`config.mk`:
```
export PLATFORM = asap7
export DESIGN_NAME = serial_adder
export DESIGN_NICKNAME = d
export VERILOG_FILES = /design/src/rtl/serial_adder.sv
export SDC_FILE = /design/constraint.sdc
export NUM_CORES = 1
export LEC_CHECK = 0
export BUFFER_PORTS_ARGS = -buffer_cell BUFx4_ASAP7_75t_R
export CAP_MARGIN = 5
export CORE_MARGIN = 1.2
export CORE_UTILIZATION = 50
export CORNER = WC
export CTS_CLUSTER_DIAMETER = 5
export DETAILED_ROUTE_END_ITERATION = 16
export GPL_ROUTABILITY_DRIVEN = 0
export PLACE_DENSITY = 0.73
export SLEW_MARGIN = 5
export SYNTH_ARGS = -nofsm -noshare
export SYNTH_HDL_FRONTEND = slang
export SYNTH_SLANG_ARGS = --single-unit
```
`constraint.sdc`:
```
# times in ps, capacitances in fF
create_clock -name clk -period 515 [get_ports clk]
set_clock_uncertainty 10 [all_clocks]
set_input_delay 25.75 -clock clk [delete_from_list [all_inputs] [get_ports clk]]
set_output_delay 25.75 -clock clk [all_outputs]
set_load 1 [all_outputs]
```
`src/rtl/serial_adder.sv`:
```
// serial_adder
//   Bit-serial unsigned adder. An accepted start loads both operands into
//   shift registers; one bit pair is summed per clock through a full adder
//   (two half adders plus an OR gate). After WIDTH clocks the result is
//   copied to sum/cout and done pulses for one cycle.
//
//   Parameter
//     WIDTH  operand/result width in bits (2..32), default 8
//   Ports
//     clk    clock, rising edge
//     rst_n  asynchronous active-low reset
//     start  begin an addition (accepted in IDLE or DONE, ignored in RUN)
//     a, b   operands, sampled on the accepting edge only
//     busy   high while the addition is in progress
//     done   one-cycle pulse, new result valid
//     sum    registered result of the last completed addition
//     cout   registered carry-out of the last completed addition
//     cin    carry-in, sampled on the accepting edge
//            (present only when SERIAL_ADDER_CIN_EN is defined)
//
//   Compile-time option: SERIAL_ADDER_CIN_EN enables the cin port.
module serial_adder #(
  parameter int unsigned WIDTH = 8
) (
  input  logic             clk,
  input  logic             rst_n,
  input  logic             start,
  input  logic [WIDTH-1:0] a,
  input  logic [WIDTH-1:0] b,
  output logic             busy,
  output logic             done,
  output logic [WIDTH-1:0] sum,
  output logic             cout
`ifdef SERIAL_ADDER_CIN_EN
  ,
  input  logic             cin
`endif
);

  localparam int unsigned CNT_W = $clog2(WIDTH + 1);

  typedef enum logic [1:0] {
    IDLE = 2'd0,
    RUN  = 2'd1,
    DONE = 2'd2
  } state_t;

  state_t           state;
  logic [WIDTH-1:0] a_sr;
  logic [WIDTH-1:0] b_sr;
  logic [WIDTH-1:0] res_sr;
  logic             carry;
  logic [CNT_W-1:0] cnt;
  logic             carry_init;

`ifdef SERIAL_ADDER_CIN_EN
  assign carry_init = cin;
`else
  assign carry_init = 1'b0;
`endif

  // Full adder on the operand LSBs and the carry flip-flop.
  logic ha1_s, ha1_c, ha2_c, fa_s, fa_c;

  always_comb begin
    ha1_s = a_sr[0] ^ b_sr[0];
    ha1_c = a_sr[0] & b_sr[0];
    fa_s  = ha1_s ^ carry;
    ha2_c = ha1_s & carry;
    fa_c  = ha1_c | ha2_c;
  end

  always_ff @(posedge clk or negedge rst_n) begin
    if (!rst_n) begin
      state  <= IDLE;
      a_sr   <= '0;
      b_sr   <= '0;
      res_sr <= '0;
      carry  <= 1'b0;
      cnt    <= '0;
      busy   <= 1'b0;
      done   <= 1'b0;
      sum    <= '0;
      cout   <= 1'b0;
    end else begin
      case (state)
        IDLE, DONE: begin
          done <= 1'b0;
          if (start) begin
            state <= RUN;
            busy  <= 1'b1;
            a_sr  <= a;
            b_sr  <= b;
            carry <= carry_init;
            cnt   <= CNT_W'(WIDTH);
          end else begin
            state <= IDLE;
            busy  <= 1'b0;
          end
        end

        RUN: begin
          a_sr   <= a_sr >> 1;
          b_sr   <= b_sr >> 1;
          res_sr <= {fa_s, res_sr[WIDTH-1:1]};
          carry  <= fa_c;
          cnt    <= cnt - CNT_W'(1);
          // Last bit: the final sum bit is merged directly into the
          // output copy so the result appears on the same edge.
          if (cnt == CNT_W'(1)) begin
            state <= DONE;
            busy  <= 1'b0;
            done  <= 1'b1;
            sum   <= {fa_s, res_sr[WIDTH-1:1]};
            cout  <= fa_c;
          end
        end

        default: begin
          state <= IDLE;
          busy  <= 1'b0;
          done  <= 1'b0;
        end
      endcase
    end
  end

endmodule

```
==> flow_metrics.py, run 1 <==
metrics = {
    "outcome": {
        "run_status": "finished, final reports clean",
    },
    "pwr": {
        "share_comb_of_total_power": 0.449,
        "share_clk_of_total_power": 0.127,
        "p_int_w": 0.000214,
        "switching_share": 0.340,
        "ir_worst_vdd_mv": 2.32,
        "seq_power_share": 0.424,
        "power.density_cell_area_mw_per_mm2": 9690,
        "post-layout-total-power_w": 0.000325,
        "switching_power_w": 0.000111,
        "power.leakage_nw": 284,
    },
    "timing": {
        "report.final.hold_viol_count": 0,
        "finalCriticalPeriod_ps": 421,
        "max_slew.worst_pin.slew_ps": 151,
        "setup_tns_ps": 0,
        "maxSlewViolCount": 0,
        "achievable-frequency_mhz": 2380,
        "rsz_0062_raised_after_global_routing": "no",
        "finalCritPeriodShare": 0.817,
        "max-slew-margin-rel": 0.527,
        "final_number_of_setup_violating_endpoints": 0,
    },
    "place": {
        "placement.cell_area_sq_um": 31.1,
        "buffers_on_ports": 29,
        "detailed_place_hpwl_um": 312,
    },
    "synth": {
        "most_instantiated_flip_flop_cell_in_the_synthesis_netlist": "DFFASRHQNx1_ASAP7_75t_R",
        "synth.yosys.seq_area_share": 0.565,
        "netlist_area_sq_um": 26.2,
        "synth.top_cells.by_area": "DFFASRHQNx1_ASAP7_75t_R, AO32x1_ASAP7_75t_R, AO21x1_ASAP7_75t_R",
        "share_of_yosys_cell_area_claimed_by_the_top_area_cell_type": 0.565,
        "yosysWarningCount": 1,
        "synth_area_per_cell_sq_um": 0.158,
        "netlist.top_cell.by_area": "DFFASRHQNx1_ASAP7_75t_R",
        "count_of_mapped_cells_out_of_synthesis": 166,
        "synthDistinctLibCells": 23,
        "synthArstFlopShare": 1.00,
        "ys_ff_latch": 39,
    },
    "final_layout": {
        "final_cell_area_sq_um": 33.6,
        "filler_cell_count": 266,
        "final-seq-area_sq_um": 14.8,
        "finish.utilization": 0.666,
        "layout-area-overhead-vs-synth_pct": 28.2,
        "finalNetCount": 271,
        "n_antenna_cell": 0,
        "multiInputGateArea_sq_um": 8.62,
        "drive_gt1_frac": 0.310,
    },
    "clock_network": {
        "post_cts_hold_fix_bufs": 21,
        "cts_root_buf": "BUFx2_ASAP7_75t_R",
        "post-cts-setup-buffer-count": 0,
        "cts_max_path_buffers": 2,
        "clk_transition_reported_paths_ps": 54,
        "num_cts_buffers": 5,
        "cts_tree": "built",
        "clock_sinks": 39,
        "clock_tree.htree_level_count": 2,
        "clk-insertion-delay-late_ps": 79,
    },
    "grt": {
        "grt_first_pass_wirelength_um": 748,
        "via_count_of_the_first_global_routing_pass": 1727,
        "globalRouteOverflowTotal": 0,
        "grt_usage": 0.0653,
        "largest_net_degree_at_the_start_of_global_routing": 40,
    },
    "routing": {
        "drt-total-wl_um": 444,
        "drt-vias-per-instance": 5.79,
        "drt_iter0_drc": 47,
        "drc_violations_left": 0,
        "drtAntennaViolNets": 0,
        "drt-wirelength-per-cell_um": 1.46,
        "drtPass1Iterations": 3,
        "via_total_after_detailed_routing": 1761,
    },
    "floorplan": {
        "coreArea_sq_um": 50.4,
        "chipHeight_um": 9.64,
        "std_cell_rows": 26,
        "die_area_sq_um": 92.9,
        "start_util": 0.519,
        "die_span_x_um": 9.64,
        "design.portCount": 30,
    },
    "hold_path": {
        "timing.hold.worst.class": "input port to async pin",
    },
    "worst_setup_path": {
        "worstSetupPathType": "flop to primary output",
        "endpoint_kind": "primary output",
        "worstSetupStartpointType": "flop",
        "cp.arrival_ps": 385,
        "path_max_fanout": 15,
        "required_time_reported_for_the_critical_path_endpoint_ps": 479,
    },
    "flow_run": {
        "timing.max_cap.violations": 0,
    },
}
==> worst max-delay path: stages (launching register included) <==
cell,delay [ps]
DFFASRHQNx1_ASAP7_75t_R,157
BUFx2_ASAP7_75t_R,84
INVx1_ASAP7_75t_R,21
BUFx4_ASAP7_75t_R,42
==> Yosys cell counts (all sizes together), types with 3 or more instances <==
library cell  count
OA21             10
AOI21             7
AND2              3
AO32             17
AND3              9
DFFASRHQN        39
INV              32
BUF              12
NAND2            12
AO21             16
==> sequential cells by signal (all words and copies together), names as in the netlist <==
name	flops
b_sr	8
cout	1
carry	1
sum	8
cnt	4
a_sr	8
res_sr	7
state	2
==> final cells by class <==
class | instances | share of cell area
tie | 39 | 0.0508
timing repair buffer | 52 | 0.140
sequential | 39 | 0.440
clock inverter | 1 | 0.00217
clock buffer | 7 | 0.0221
multi-input combinational | 82 | 0.257
inverter | 32 | 0.0426
tap | 52 | 0.0452
==> power by group through the flow <==
stage / Clock, W / Sequential [W] / Combinational, W
6_report: 0.0000414 / 0.000138 / 0.000146
5_1_grt: 0.0000447 / 0.000140 / 0.000155
4_1_cts: 0.0000425 / 0.000138 / 0.000146
3_5_place_dp: 0 / 0.000140 / 0.000143
3_3_place_gp: 0 / 0.000139 / 0.000142
2_1_floorplan: 0 / 0.000136 / 0.000122
==> metal layers <==
layer,wire (um),vias up,track usage
M1,-,684,-
M2,161,944,0.144
M3,219,106,0.124
M4,38,27,0.0257
M5,24,0,0.0281
M6,0,0,0
M7,0,-,0
==> kinds of logic (layout without fill, tap and decap cells) <==
kind of cell,after synthesis,in the layout,synth area share
and+or+nand+nor,30,30,0.116
AOI/OAI and AO/OA,51,51,0.205
adders and majority gates,1,1,0.00780
DFF,39,39,0.565
other,1,39,0.00167
buffers and inverters,44,92,0.105
==> final timing paths <==
check / from / endpoint / slack (ps) / cells after the start
worst max-delay path: state[1] / done / 94 / 3
worst min-delay path: rst_n / cnt[1] / 7 / 4
worst max register to register: state[0] / sum[5] / 103 / 3
worst min register to register: res_sr[1] / res_sr[1] / 82 / 1
max in group asynchronous: rst_n / b_sr[1] / 448 / 4
min in group clk: a[1] / a_sr[1] / 23 / 4
==> placed cells by master (no fill, tap or decap), types with 2 or more instances in the layout <==
cell type	instances
DFFASRHQNx1_ASAP7_75t_R	39
TIEHIx1_ASAP7_75t_R	39
INVx1_ASAP7_75t_R	31
BUFx4_ASAP7_75t_R	29
BUFx2_ASAP7_75t_R	27
AO32x1_ASAP7_75t_R	17
AO21x1_ASAP7_75t_R	16
NAND2x1_ASAP7_75t_R	12
OA21x2_ASAP7_75t_R	10
AND3x1_ASAP7_75t_R	9
AOI21x1_ASAP7_75t_R	7
INVx3_ASAP7_75t_R	2
AND2x2_ASAP7_75t_R	2
==> through the flow <==
step / hold WS (ps) / cells / setup WS [ps]
floorplan: -12.5 / 204 / 173
global placement: 52.3 / 274 / 118
detailed placement: 52.2 / 274 / 113
CTS: 2.78 / 303 / 92.2
global route: 3.24 / 304 / 67.6
finish: 6.64 / 304 / 94.4
Note: power is estimated with default switching activity, not from simulation.
==> run 2, diff against run 1 <==
--- a/config.mk
+++ b/config.mk
@@ -5,6 +5,7 @@
 export SDC_FILE = /design/constraint.sdc
 export NUM_CORES = 1
 export LEC_CHECK = 0
+export ABC_AREA = 1
 export BUFFER_PORTS_ARGS = -buffer_cell BUFx4_ASAP7_75t_R
 export CAP_MARGIN = 5
 export CORE_MARGIN = 1.2
@@ -13,7 +14,7 @@
 export CTS_CLUSTER_DIAMETER = 5
 export DETAILED_ROUTE_END_ITERATION = 16
 export GPL_ROUTABILITY_DRIVEN = 0
-export PLACE_DENSITY = 0.73
+export PLACE_DENSITY = 0.72
 export SLEW_MARGIN = 5
 export SYNTH_ARGS = -nofsm -noshare
 export SYNTH_HDL_FRONTEND = slang
==> constraint.sdc (replaced) <==
# times in ps, capacitances in fF
create_clock -name clk -period 440 [get_ports clk]
set_clock_uncertainty 10 [all_clocks]
set_input_delay 22 -clock clk [delete_from_list [all_inputs] [get_ports clk]]
set_output_delay 22 -clock clk [all_outputs]
set_load 1 [all_outputs]
==> flow_metrics.py, run 2 <==
metrics = {
    "worst_setup_path": {
        "crit_slowest_cell": "DFFASRHQNx1_ASAP7_75t_R",
        "cp.arrival_ps": 409,
        "reg2reg_to": "sum[3]",
        "worst_setup_path_endpoint": "sum[3]",
        "maximum_single_stage_delay_on_the_critical_path_ps": 133,
        "required_time_reported_for_the_critical_path_endpoint_ps": 480,
        "timing.critical_path.depth": 4,
        "path_cells": "NOR2x1 > NAND2x1 > OAI21x1 > NAND2x1",
        "r2r_cells": 4,
        "endpoint_kind": "flop",
        "crit_family": "simple AND/OR/NAND/NOR gates",
        "setup.worst_path.start": "cnt[0]",
        "worstSetupPathType": "flop to flop",
        "worst-r2r-setup-slack_ps": 71,
        "worstSetupStartpointType": "flop",
        "path_max_fanout": 11,
        "crit-reg2reg-launch": "cnt[0]",
        "crit_path_frequent_cell": "NAND2x1_ASAP7_75t_R",
        "critPathBufInv": 0,
    },
    "routing": {
        "drt-vias-per-instance": 5.70,
        "drc_violations_left": 0,
        "drt-total-wl_um": 500,
        "via_total_after_detailed_routing": 1994,
        "drt_iter0_drc": 33,
        "drtPass1Iterations": 2,
        "drt-wirelength-per-cell_um": 1.43,
        "drtAntennaViolNets": 0,
    },
    "synth": {
        "synthDistinctLibCells": 25,
        "count_of_mapped_cells_out_of_synthesis": 191,
        "simple_gate_share_of_the_synthesized_area": 0.159,
        "netlist.top_cell.by_area": "DFFASRHQNx1_ASAP7_75t_R",
        "synth_area_per_cell_sq_um": 0.155,
        "ys_ff_latch": 39,
        "synth_fa_ha_area_frac": 0.00689,
        "synth.yosys.seq_area_share": 0.499,
        "share_of_yosys_cell_area_claimed_by_the_top_area_cell_type": 0.499,
        "synthArstFlopShare": 1.00,
        "synth_comb_area_leader": "compound AO/OA/AOI/OAI gates",
        "synth-compound-area-share": 0.218,
        "synth.cells.most_frequent": "DFFASRHQNx1_ASAP7_75t_R, INVx1_ASAP7_75t_R, OAI21x1_ASAP7_75t_R",
        "yosysWarningCount": 1,
        "most_instantiated_flip_flop_cell_in_the_synthesis_netlist": "DFFASRHQNx1_ASAP7_75t_R",
        "synth.top_cells.by_area": "DFFASRHQNx1_ASAP7_75t_R, OAI21x1_ASAP7_75t_R, AOI22x1_ASAP7_75t_R",
        "synth-xor-area-share": 0.00542,
        "netlist_area_sq_um": 29.6,
    },
    "timing": {
        "setup_tns_ps": 0,
        "rsz_0062_raised_after_global_routing": "no",
        "finalCritPeriodShare": 0.839,
        "max_slew.worst_pin.slew_ps": 183,
        "achievable-frequency_mhz": 2710,
        "fin_hold_ws_ps": -0.0695,
        "final_number_of_setup_violating_endpoints": 0,
        "finalCriticalPeriod_ps": 369,
        "max-slew-margin-rel": 0.428,
        "maxSlewViolCount": 0,
        "report.final.hold_viol_count": 1,
    },
    "final_layout": {
        "final_cell_area_sq_um": 38.3,
        "n_antenna_cell": 0,
        "finalNetCount": 315,
        "layout-area-overhead-vs-synth_pct": 29.2,
        "drive_gt1_frac": 0.294,
        "layout.cells.most_common_list": "BUFx2_ASAP7_75t_R, INVx1_ASAP7_75t_R, DFFASRHQNx1_ASAP7_75t_R, TIEHIx1_ASAP7_75t_R, BUFx4_ASAP7_75t_R",
        "final_common_cell": "BUFx2_ASAP7_75t_R",
        "largest_registers": "a_sr x8, b_sr x8, sum x8",
    },
    "floorplan": {
        "coreArea_sq_um": 55.5,
        "die_area_sq_um": 102,
        "chipHeight_um": 10.1,
        "start_util": 0.533,
        "design.portCount": 30,
        "std_cell_rows": 27,
        "die_span_x_um": 10.1,
    },
    "clock_network": {
        "post-cts-setup-buffer-count": 0,
        "post_cts_hold_fix_bufs": 35,
        "cts_max_path_buffers": 2,
        "clock_sinks": 39,
        "num_cts_buffers": 5,
        "clk-insertion-delay-late_ps": 77,
        "cts_tree": "built",
        "cts_root_buf": "BUFx2_ASAP7_75t_R",
        "clock_tree.htree_level_count": 2,
        "clk_transition_reported_paths_ps": 53,
    },
    "outcome": {
        "violations": "hold timing",
        "run_status": "finished, violations left",
    },
    "grt": {
        "gr-usage-m2": 0.141,
        "globalRoute.busiestLayer": "M2",
        "globalRouteOverflowTotal": 0,
        "largest_net_degree_at_the_start_of_global_routing": 40,
        "groute.layer.m4.usage": 0.0218,
        "groute.layer.m3.usage": 0.129,
        "grt_first_pass_wirelength_um": 844,
        "via_count_of_the_first_global_routing_pass": 1909,
        "grt_usage": 0.0646,
    },
    "hold_path": {
        "timing.hold.worst.class": "input port to async pin",
    },
    "flow_run": {
        "timing.max_cap.violations": 0,
    },
    "pwr": {
        "power.density_cell_area_mw_per_mm2": 10800,
        "power.leakage_nw": 338,
        "ir_worst_vdd_mv": 2.87,
    },
    "place": {
        "detailed_place_hpwl_um": 341,
        "placement.cell_area_sq_um": 34.9,
        "buffers_on_ports": 29,
    },
}
## run 2: layer usage
metal / wire [um] / up-vias
M5: 27 / 0
M1: - / 769
M3: 252 / 112
M4: 38 / 27
M2: 181 / 1086
M6: 0 / 0
M7: 0 / -
## run 2: cell families (layout without fill, tap and decap cells)
group,after synthesis,in the layout
other cells,1,39
compound gates,54,54
flops,39,39
xor+xnor,1,1
fa+ha+maj,1,1
simple gates,42,42
buf+inv,53,120
## run 2: per-stage QoR
stage | std cells | hold WS (ps) | power (W) | worst slack, ps | utilization
3_3_place_gp | 307 | 50.0 | 0.000363 | 82.1 | 0.629
3_5_place_dp | 307 | 50.9 | 0.000366 | 79.1 | 0.629
5_1_grt | 350 | 0.387 | 0.000431 | 53.9 | 0.689
4_1_cts | 350 | 1.03 | 0.000415 | 70.2 | 0.689
2_1_floorplan | 229 | -16.2 | 0.000340 | 96.2 | -
6_report | 350 | -0.0695 | 0.000413 | 70.9 | 0.689
## run 2: worst min-delay path by stage
stage / start / endpoint / cells after the start
floorplan: rst_n / a_sr[0] / 0
global placement: rst_n / res_sr[5] / 1
detailed placement: rst_n / res_sr[4] / 1
CTS: start / cnt[3] / 5
global route: start / cnt[3] / 5
finish: rst_n / res_sr[4] / 4
## run 2: where the power goes
group / internal (W) / switching (W) / leakage [nW]
logic: 0.0000847 / 0.000126 / 241
clock network: 0.0000200 / 0.0000257 / 10.8
registers: 0.000130 / 0.0000260 / 86.3
total: 0.000235 / 0.000178 / 338
## run 2: worst min-delay path, stage by stage
cell and delay [ps]:
BUFx2_ASAP7_75t_R 19, BUFx2_ASAP7_75t_R 23, BUFx4_ASAP7_75t_R 31, BUFx6f_ASAP7_75t_R 48
## run 2: area by class of cell
type	count	area, sq um
tap	54	1.57
sequential	39	14.8
tie	39	1.71
clock buffer	8	0.714
fill	295	17.2
timing repair buffer	69	5.96
inverter	43	2.00
multi-input combinational	98	11.5
